**src/rtl/mem_slave_pkg.sv**
```systemverilog
// Shared types and constants for the mem_slave block.
// Holds the FSM state encoding and the command encoding.
package mem_slave_pkg;

    typedef enum logic [2:0] {
        IDLE_ADDR = 3'd0,
        GET_CMD   = 3'd1,
        GET_WR    = 3'd2,
        RD_WAIT   = 3'd3,
        RD_RESP   = 3'd4
    } state_e;

    localparam logic CMD_RD = 1'b0;
    localparam logic CMD_WR = 1'b1;

    // Wide enough for any read latency in 0..15.
    localparam int CNT_W = 4;

endpackage

```
**src/rtl/sp_ram.sv**
```systemverilog
// Single-port synchronous RAM with a registered read port.
// Array is never reset; only the read data register is.
module sp_ram
    import mem_slave_pkg::*;
#(
    parameter int A = 4,
    parameter int W = 8
) (
    input  logic         clk_i,
    input  logic         rst_i,
    input  logic         we_i,
    input  logic         re_i,
    input  logic [A-1:0] addr_i,
    input  logic [W-1:0] wdata_i,
    output logic [W-1:0] rdata_o
);

    logic [W-1:0] mem_q [2**A];
    logic [W-1:0] rdata_q;

    // Storage array: written on enabled edges, contents survive reset.
    always_ff @(posedge clk_i) begin
        if (we_i) begin
            mem_q[addr_i] <= wdata_i;
        end
    end

    // Read register: loads only when asked, so it holds otherwise.
    always_ff @(posedge clk_i or posedge rst_i) begin
        if (rst_i) begin
            rdata_q <= '0;
        end else if (re_i) begin
            rdata_q <= mem_q[addr_i];
        end
    end

    assign rdata_o = rdata_q;

endmodule

```
**src/rtl/mem_slave.sv**
```systemverilog
// Memory slave with separate addr/cmd/wr/rd handshake phases.
// Moore FSM sequences the phases; storage lives in sp_ram.
module mem_slave
    import mem_slave_pkg::*;
#(
    parameter int A  = 4,
    parameter int W  = 8,
    parameter int RL = 2
) (
    input  logic         clk,
    input  logic         rst,
    input  logic [A-1:0] addr,
    input  logic         addr_val,
    output logic         addr_rdy,
    input  logic         cmd,
    input  logic         cmd_val,
    output logic         cmd_rdy,
    input  logic [W-1:0] wr_data,
    input  logic         wr_val,
    output logic         wr_rdy,
    output logic [W-1:0] rd_data,
    output logic         rd_val,
    input  logic         rd_rdy
);

    // Counter preload; a zero latency never uses the counter.
    localparam logic [CNT_W-1:0] RL_M1 =
        (RL > 0) ? CNT_W'(RL - 1) : '0;

    state_e           state_q, state_d;
    logic [CNT_W-1:0] cnt_q, cnt_d;
    logic [A-1:0]     addr_q, addr_d;
    // Low during reset and for one edge after, keeping rdy/val at 0.
    logic             live_q;
    logic             ram_we, ram_re;

    // State, counter, captured address and liveness flag.
    always_ff @(posedge clk or posedge rst) begin
        if (rst) begin
            state_q <= IDLE_ADDR;
            cnt_q   <= '0;
            addr_q  <= '0;
            live_q  <= 1'b0;
        end else begin
            state_q <= state_d;
            cnt_q   <= cnt_d;
            addr_q  <= addr_d;
            live_q  <= 1'b1;
        end
    end

    // Next-state logic; a phase moves only when its val and rdy are both high.
    always_comb begin
        state_d = state_q;
        cnt_d   = cnt_q;
        addr_d  = addr_q;
        ram_we  = 1'b0;
        ram_re  = 1'b0;
        if (live_q) begin
            unique case (state_q)
                IDLE_ADDR: begin
                    if (addr_val) begin
                        addr_d  = addr;
                        state_d = GET_CMD;
                    end
                end
                GET_CMD: begin
                    if (cmd_val) begin
                        if (cmd == CMD_WR) begin
                            state_d = GET_WR;
                        end else if (RL == 0) begin
                            ram_re  = 1'b1;
                            state_d = RD_RESP;
                        end else begin
                            cnt_d   = RL_M1;
                            state_d = RD_WAIT;
                        end
                    end
                end
                GET_WR: begin
                    if (wr_val) begin
                        ram_we  = 1'b1;
                        state_d = IDLE_ADDR;
                    end
                end
                RD_WAIT: begin
                    if (cnt_q == '0) begin
                        ram_re  = 1'b1;
                        state_d = RD_RESP;
                    end else begin
                        cnt_d = cnt_q - 1'b1;
                    end
                end
                RD_RESP: begin
                    if (rd_rdy) begin
                        state_d = IDLE_ADDR;
                    end
                end
                default: begin
                    state_d = IDLE_ADDR;
                end
            endcase
        end
    end

    assign addr_rdy = live_q && (state_q == IDLE_ADDR);
    assign cmd_rdy  = live_q && (state_q == GET_CMD);
    assign wr_rdy   = live_q && (state_q == GET_WR);
    assign rd_val   = live_q && (state_q == RD_RESP);

    sp_ram #(
        .A (A),
        .W (W)
    ) u_ram (
        .clk_i   (clk),
        .rst_i   (rst),
        .we_i    (ram_we),
        .re_i    (ram_re),
        .addr_i  (addr_q),
        .wdata_i (wr_data),
        .rdata_o (rd_data)
    );

endmodule

```
**config.mk**
```make
export PLATFORM = ihp-sg13g2
export DESIGN_NAME = mem_slave
export DESIGN_NICKNAME = d
export VERILOG_FILES = /design/src/rtl/mem_slave_pkg.sv /design/src/rtl/sp_ram.sv /design/src/rtl/mem_slave.sv
export SDC_FILE = /design/constraint.sdc
export NUM_CORES = 1
export LEC_CHECK = 0
export BUFFER_PORTS_ARGS = -buffer_cell sg13g2_buf_4
export CORE_UTILIZATION = 50
export DETAILED_ROUTE_END_ITERATION = 16
export PLACE_DENSITY = 0.69
export SLEW_MARGIN = 5
export SYNTH_ARGS = -nofsm -noshare
export SYNTH_HDL_FRONTEND = slang
export SYNTH_HIERARCHICAL = 1
export SYNTH_SLANG_ARGS = --single-unit
```
**constraint.sdc**
```tcl
create_clock -name clk -period 2.2 [get_ports clk]
set_clock_uncertainty 0.1 [all_clocks]
set_input_delay 0.11 -clock clk [delete_from_list [all_inputs] [get_ports clk]]
set_output_delay 0.11 -clock clk [all_outputs]
set_load 0.02 [all_outputs]
```
* After elaboration in Yosys (flattened, before gate mapping)
Memory sizes are Yosys's and may differ from the RTL's. A register that Yosys moved wholly into a read port is not among the register bits.
Index checks and enable logic that the tools add are counted.
** Storage, ports and cells
- Register bits :: 12
- RAM bits :: 128
- Memories :: 1
- Word-level logic and storage cells :: 46
- Bits in read-only memories :: 0
- Input bits :: 19
- Bits in latches :: 0
** Memories
- u_ram.mem_q :: words 16, width 8, read ports 1, clocked after Yosys merged registers in 1, wr ports 1, line sp_ram.sv:18 : logic [W-1:0] mem_q [2**A];
** Cells by class
- Bitwise logic cells :: 0
- Mux-type cells :: 19
- Magnitude comparators :: 0
- Reduce and logical (&&, ||, !) cells :: 10
- Shift operators :: 0
- Eq/ne operators :: 11
- Multiply operators :: 0
- Divide/modulo/power cells :: 0
- Add/subtract/negate cells :: 1
** Operators by type and width (count)
- two-way mux 3 bit :: 5
- case mux 3 bit (5 select lines) :: 1
- inequality test 2 bit (second input constant) :: 7
- two-way mux 4 bit :: 3
- two-way mux 1 bit :: 9
- case mux 4 bit (2 select lines) :: 1
- equality test 3 x 2 -> 1 bit (second input constant) :: 2
- AND reduction 6 bit :: 1
- AND reduction 5 bit :: 1
- logical AND 1 bit :: 4
- logical NOT 4 bit :: 1
- subtractor 4 x 1 -> 4 bit (second input constant) :: 1
- equality test 3 x 1 -> 1 bit (second input constant) :: 1
- equality test 3 bit (second input constant) :: 1
- logical NOT 3 bit :: 1
- AND reduction 3 bit :: 1
- nonzero test 2 bit :: 1

* Depth between registers and ports, before layout
Gate-level depths: netlist of run 1.
- Word-level depth :: 5
- Depth in mapped cells :: 9

* Modules after synthesis
The synthesis of run 1 kept the hierarchy.
** By module, submodules not included
- sp_ram :: times used 1, cells an instance 424, area each 11526.7 sq um
- mem_slave :: times used 1, cells an instance 76, area each 1264.5 sq um

* Least setup slack after synthesis of run 1
No wires, ideal clock.
- Path kind :: register -> register
- From :: register state_q[1]
- To :: memory u_ram.mem_q[1][4]
- Period minus slack after synthesis :: 1.580 ns
- Data arrival time :: 1.358 ns
- Buffers on the path :: 2
- Cell stages (with the launch flop) :: 10
- Library setup time :: 0.122 ns
- Data required time :: 1.978 ns
- Setup slack :: 0.620 ns
- Cell sequence :: dfrbpq_1 > buf_4 > inv_1 > nor3_1 > and2_1 > nor2b_2 > nand2_1 > nor3_2 > buf_4 > mux2_1
** Between the ends
- Word-level cells in the longest chain between the ends :: 5
** Ends and longest elaborated chain
- from (decl) :: line mem_slave.sv:30 : state_e state_q, state_d;
- from (signal assigned) :: line mem_slave.sv:45 : state_q <= state_d;
- equality test 3 x 2 -> 1 bit :: line mem_slave.sv:60 : unique case (state_q)
- two-way mux 1 bit :: line mem_slave.sv:60
- two-way mux 1 bit :: line mem_slave.sv:59 : if (live_q) begin
- net ram_we :: line mem_slave.sv:35 : logic ram_we, ram_re;
- two-way mux 1 bit :: line sp_ram.sv:23 : if (we_i) begin
- two-way mux 1 bit (not written as such) :: line sp_ram.sv:24 : mem_q[addr_i] <= wdata_i;
- to (decl) :: line sp_ram.sv:18
The timed path passes the listed nets, and every way through them passes these cells.

* Worst setup path in the final report of run 1
- From :: register live_q
- To :: memory u_ram.mem_q[1][4]
** Between the ends
- Word-level cells in the longest chain between the ends :: 3
** Ends and longest elaborated chain
- from (decl) :: line mem_slave.sv:34 : logic live_q;
- from (signal assigned) :: line mem_slave.sv:43 : live_q <= 1'b0;
- from (signal assigned) :: line mem_slave.sv:48 : live_q <= 1'b1;
- two-way mux 1 bit :: line mem_slave.sv:59
- net ram_we :: line mem_slave.sv:35
- two-way mux 1 bit :: line sp_ram.sv:23
- two-way mux 1 bit (not written as such) :: line sp_ram.sv:24
The timed path passes the listed nets, and every way through them passes these cells.

==> impl_metrics.env, run 1 <==
export IMPL_status="finished with violations"
export IMPL_violations="fanout limit"
export IMPL_end_kind="flop"
export IMPL_die_w_microns=195
export IMPL_synthCells=500
export IMPL_rsz0062_at_grt="no"
export IMPL_r2r_start="live_q"
export IMPL_track_usage=0.0756
export IMPL_first_iter_violations=145
export IMPL_cts_sinks=148
export IMPL_ant_nets=0
export IMPL_setup_viol=0
export IMPL_slowest_stage="nor3_2"
export IMPL_viasPerCell=5.84
export IMPL_die_area_sq_um=38000
export IMPL_path_max_fanout=8
export IMPL_worst_ep_arrival_time_ps=1970
export IMPL_crit_required_ps=2350
export IMPL_dr_pass1_iters=4
export IMPL_post_route_util=0.642
export IMPL_dr_wl_metal3_microns=9520
export IMPL_core_sq_um=24700
export IMPL_grt_overflow_total=0
export IMPL_ctsLongestPathBuffers=3
export IMPL_cts_buffers=49
export IMPL_wl_metal2_microns=10800
export IMPL_tns_ps=0
export IMPL_p_leak_nw=668
export IMPL_slew_viol_final=0
export IMPL_syn_area_per_cell_sq_um=25.6
export IMPL_vias=4342
export IMPL_maxSlewHeadroom=0.802
export IMPL_cts_tree="built"
export IMPL_clkLatencyLatePin_ps=370
export IMPL_drv_fanout=1
export IMPL_r2r_end="u_ram/mem_q[1][4]"
export IMPL_finalCritPeriodShare=0.830
export IMPL_antenna_diode_count=0
export IMPL_routed_wl_microns=20800
export IMPL_start_util=0.518
export IMPL_crit_type="reg -> reg"
export IMPL_rows=41
export IMPL_io_pins=31
export IMPL_layout_drive_gt1_share=0.124
export IMPL_worst_hold_path_type="in -> reg"
export IMPL_io_buffer_count=30
export IMPL_routabilityCongestion=0.479
export IMPL_ys_types=31
export IMPL_drc=0
export IMPL_num_nets_final=753
export IMPL_final_hold_viol_count=0
export IMPL_final_cell_mix="dfrbpq_1, mux2_1, tiehi"
export IMPL_holdPathStages=5
export IMPL_ys_warn_count=4
export IMPL_synthesis_area_sq_um=12800
export IMPL_worstPathCellList="nand2b_2 > nor3_1 > and2_1 > nor2b_2 > nand2_1 > nor3_2 > mux2_1"
export IMPL_min_to="cnt_q[0]"
export IMPL_ys_ff_latch=148
export IMPL_worstSetupStartpointType="flop"
export IMPL_dp_hpwl_microns=14800
export IMPL_cts_resized_gates=0
export IMPL_syn2layout_area_growth_pct=23.9
export IMPL_worst_path_buf_inv=0
export IMPL_fmax_mhz=548
export IMPL_wl_per_cell_microns=28.0
export IMPL_p_per_area_nw_per_um2=675
export IMPL_crit_family="simple AND/OR/NAND/NOR gates"
export IMPL_crit_start="live_q"
export IMPL_reg2reg_slack_ps=370
export IMPL_worstRegToRegCells=7
export IMPL_yosysSeqAreaShare=0.567
export IMPL_fin_crit_ps=1830
export IMPL_path_clk_slew_ps=20
export IMPL_htree_levels=5
export IMPL_layout_commonest_cell="dfrbpq_1"
export IMPL_grt_first_pass_wirelength_microns=32900
export IMPL_root_buffer="buf_8"
export IMPL_wl_metal4_microns=466
export IMPL_slowest_delay_ps=400
export IMPL_hold_start="cmd_val"
export IMPL_die_y_microns=195
export IMPL_tap_cells=0
export IMPL_antenna_found_initial=0
export IMPL_cap_violations=0
export IMPL_tightest_slew_ps=496
export IMPL_grt_pass1_vias=4733
export IMPL_grt_max_degree=17
export IMPL_vdd_drop_max_mv=14.5
==> where the power goes <==
| group | internal [mW] | switching [mW] |
|---|---|---|
| logic | 1.47 | 0.856 |
| registers | 4.91 | 0.355 |
| clock network | 2.17 | 0.933 |
==> sequential cells by signal, summed over array words and instances, names as in the netlist <==
| register | count |
|---|---|
| state_q | 3 |
| u_ram/rdata_o | 8 |
| addr_q | 4 |
| cnt_q | 4 |
| u_ram/mem_q | 128 |
| live_q | 1 |
==> cell usage after synthesis <==
| cell | instances | area (sq um) |
|---|---|---|
| a21o_1 | 2 | 25.4 |
| a21o_2 | 1 | 14.5 |
| a21oi_1 | 5 | 45.4 |
| a22oi_1 | 8 | 86.8 |
| and2_1 | 6 | 54.4 |
| and4_2 | 1 | 16.3 |
| buf_1 | 17 | 123 |
| buf_2 | 10 | 90.7 |
| buf_4 | 15 | 218 |
| buf_8 | 8 | 189 |
| dfrbpq_1 | 148 | 7250 |
| inv_1 | 6 | 32.7 |
| inv_4 | 1 | 10.9 |
| mux2_1 | 136 | 2470 |
| mux4_1 | 32 | 1220 |
| nand2_1 | 8 | 58.1 |
| nand2b_1 | 10 | 90.7 |
| nand2b_2 | 2 | 29.0 |
| nand3_1 | 6 | 54.4 |
| nand3b_1 | 4 | 50.8 |
| nand4_1 | 4 | 43.5 |
| nor2_1 | 28 | 203 |
| nor2_2 | 1 | 10.9 |
| nor2b_1 | 9 | 81.6 |
| nor2b_2 | 1 | 12.7 |
| nor3_1 | 6 | 54.4 |
| nor3_2 | 4 | 65.3 |
| o21ai_1 | 13 | 118 |
| or2_1 | 5 | 45.4 |
| or4_1 | 1 | 14.5 |
| tiehi | 2 | 14.5 |
==> per-layer routing <==
metal	vias to the layer above	global-route usage	part of all wire
Metal3	63	0.124	0.46
Metal4	0	0	0.022
Metal5	-	0	0
Metal2	1985	0.184	0.52
Metal1	2294	-	-
==> cell type report <==
class / count / area, sq um
Fill cell: 1147 / 8850
Sequential cell: 148 / 7250
Multi-Input combinational cell: 293 / 4860
Clock buffer: 49 / 1500
Timing Repair Buffer: 106 / 1190
Tie cell: 129 / 936
Clock inverter: 12 / 65.3
Inverter: 7 / 43.5
==> what timing repair did <==
action,4_1_cts,5_1_grt
setup buffers,0,0
hold buffers,22,0
endpoints found under the hold margin,57,0
==> per-stage QoR <==
step           hold WS (ps)  setup WS [ps]  cells  area (sq um)  total power, mW
2_1_floorplan           139            620    627         13700             7.11
3_3_place_gp            163            410    661         13900             7.47
3_5_place_dp            166            395    661         13900             7.54
4_1_cts                10.3            370    744         15900             10.7
5_1_grt                41.0            207    744         15900             11.1
6_report               40.7            374    744         15900             10.7
==> logic make-up (layout without fill, tap and decap cells) <==
| group | after synthesis | after routing | share of synthesized area |
|---|---|---|---|
| AND/OR/NAND/NOR | 96 | 96 | 0.0692 |
| multiplexers | 168 | 168 | 0.288 |
| other | 2 | 129 | 0.00113 |
| flip-flops | 148 | 148 | 0.567 |
| buffers and inverters | 57 | 174 | 0.0519 |
| AO/OA/AOI/OAI | 29 | 29 | 0.0227 |
==> how the worst max path moves through the flow <==
stage / endpoint / slack [ps] / cells past startpoint
finish: u_ram/mem_q[1][4] / 370 / 7
global route: u_ram/mem_q[2][1] / 210 / 6
CTS: u_ram/mem_q[1][4] / 370 / 7
detailed placement: u_ram/mem_q[1][4] / 390 / 7
global placement: u_ram/mem_q[2][1] / 410 / 6
floorplan: u_ram/mem_q[1][4] / 620 / 9
==> tightest hold or removal path, delay by kind of cell <==
kind / cells / cell delay, ps
compound gates: 2 / 200
simple gates: 2 / 90
buf+inv: 1 / 60
(Power assumes the default switching activity.)
==> inputs of run 2 (changes only) <==
- clock period: 2.2 -> 1.7 ns (I/O delays scaled with it)
==> run 2 against run 1 <==
  * Highest routed layer unchanged
  * Core utilization rose by 0.60 points
  * Hold slack got worse by 19 ps
  * Sequential power increased by 29%
  * Global-route usage grew 0.084 points
  * Critical path type unchanged
  * Final area grew 0.93%
  * The flow still finishes with violations (fanout limit)
  * Register-to-register slack worse by 270 ps
  * Count of clock-buffer cells in the layout unchanged
==> impl_metrics.env, run 2 (same netlist as run 1, synthesis figures left out) <==
export IMPL_tightest_slew_ps=327
export IMPL_top_layer_used="Metal4"
export IMPL_crit_family="simple AND/OR/NAND/NOR gates"
export IMPL_antenna_diode_count=0
export IMPL_die_area_sq_um=38000
export IMPL_fillers=1107
export IMPL_layout_drive_gt1_share=0.149
export IMPL_antenna_found_initial=0
export IMPL_worst_path_buf_inv=1
export IMPL_p_leak_nw=666
export IMPL_ant_nets=0
export IMPL_multi_input_area_sq_um=4860
export IMPL_syn2layout_area_growth_pct=25.1
export IMPL_vias=4349
export IMPL_crit_type="reg -> reg"
export IMPL_setup_ws_ps=101
export IMPL_path_clk_slew_ps=30
export IMPL_setup_viol=0
export IMPL_violations="fanout limit"
export IMPL_start_util=0.518
export IMPL_tap_cells=0
export IMPL_wl_metal2_microns=11400
export IMPL_grt_first_pass_wirelength_microns=33500
export IMPL_slew_viol_final=0
export IMPL_end_kind="flop"
export IMPL_path_max_fanout=4
export IMPL_dp_hpwl_microns=15400
export IMPL_track_usage=0.0764
export IMPL_final_cell_mix="dfrbpq_1, mux2_1, tiehi"
export IMPL_first_iter_violations=188
export IMPL_worst_hold_path_type="in -> reg"
export IMPL_grt_pass1_vias=4827
export IMPL_layout_commonest_cell="dfrbpq_1"
export IMPL_largest_register_ffs=128
export IMPL_drc=0
export IMPL_rows=41
export IMPL_seq_area_sq_um=7250
export IMPL_core_sq_um=24700
export IMPL_crit_required_ps=1850
export IMPL_dr_wl_metal3_microns=9450
export IMPL_worstSetupStartpointType="flop"
export IMPL_status="finished with violations"
export IMPL_wl_metal4_microns=304
export IMPL_grt_max_degree=17
export IMPL_finalCritPeriodShare=0.940
export IMPL_ctsLongestPathBuffers=3
export IMPL_regMostFlops="u_ram/mem_q"
export IMPL_tns_ps=0
export IMPL_pre_cts_ws_ps=70.7
export IMPL_htree_levels=5
export IMPL_routabilityCongestion=0.482
export IMPL_final_hold_viol_count=0
export IMPL_cts_buffers=49
export IMPL_root_buffer="buf_8"
export IMPL_fmax_mhz=626
export IMPL_clkLatencyLatePin_ps=370
export IMPL_wl_per_cell_microns=28.1
export IMPL_fin_cells=753
export IMPL_die_y_microns=195
export IMPL_vdd_drop_max_mv=4.35
export IMPL_worst_ep_arrival_time_ps=1750
export IMPL_io_pins=31
export IMPL_slowest_stage="dfrbpq_1"
export IMPL_worstPathCellList="nand2b_2 > nor3_1 > and2_2 > nor2b_2 > nand2b_2 > nor3_1 > buf_1 > mux2_1"
export IMPL_cts_sinks=148
export IMPL_rsz0062_at_grt="no"
export IMPL_drv_fanout=1
export IMPL_dr_pass1_iters=4
export IMPL_die_w_microns=195
export IMPL_cap_violations=0
export IMPL_io_buffer_count=30
export IMPL_cts_tree="built"
export IMPL_slowest_delay_ps=190
export IMPL_routed_wl_microns=21100
export IMPL_fin_crit_ps=1600
export IMPL_viasPerCell=5.78
export IMPL_post_cts_setup_buffer_count=0
export IMPL_place_inst=669
export IMPL_num_nets_final=762
export IMPL_grt_overflow_total=0
export IMPL_p_per_area_nw_per_um2=869
export IMPL_maxSlewHeadroom=0.870
run 2: area by class of cell:
type / count / area share
tie cells: 129 / 0.0585
inverters: 7 / 0.00272
flip-flops and latches: 148 / 0.453
repair buffers: 115 / 0.0835
clock buffers: 49 / 0.0940
clock inverters: 12 / 0.00408
multi-input cells: 293 / 0.304
run 2: layer usage:
layer,vias to the layer above,track usage
Metal5,-,0
Metal1,2313,-
Metal4,0,0.00116
Metal3,47,0.124
Metal2,1989,0.187
run 2: power breakdown:
part           total [mW]  internal (mW)  switching, mW
Sequential           6.81           6.36          0.450
Clock                4.03           2.81           1.22
Combinational        3.07           1.93           1.14
run 2: through the flow:
| step | hold slack, ps | util | cell area (sq um) | power, mW |
|---|---|---|---|---|
| 2_1_floorplan | 114 | - | 13700 | 9.21 |
| 3_3_place_gp | 163 | 0.568 | 14000 | 9.71 |
| 3_5_place_dp | 171 | 0.568 | 14000 | 9.80 |
| 4_1_cts | 7.16 | 0.647 | 16000 | 13.9 |
| 5_1_grt | 40.7 | 0.648 | 16000 | 14.4 |
| 6_report | 21.3 | 0.648 | 16000 | 13.9 |
run 2: path summary, 6_finish.rpt:
kind,start,endpoint,slack [ps],depth (start not counted)
max in group asynchronous,rst,cnt_q[2],890,4
worst min-delay path,addr_val,state_q[0],20,5
worst max-delay path,state_q[2],u_ram/mem_q[0][5],100,8
worst max register to register,state_q[2],u_ram/mem_q[0][5],100,8
worst min register to register,cnt_q[3],cnt_q[3],180,1
min in group asynchronous,rst,addr_q[0],310,3
run 2: worst register-to-register path, delay by kind of cell, from the launching register on:
kind	cells	stage delay, ps
simple gates	6	820
flops	1	190
mux	1	190
buf+inv	1	190
run 2: repair_timing:
item | CTS | global route
hold endpoints to repair | 73 | 0
setup endpoints to repair | 0 | 40
resized for setup | 0 | 6
hold buffers | 23 | 0
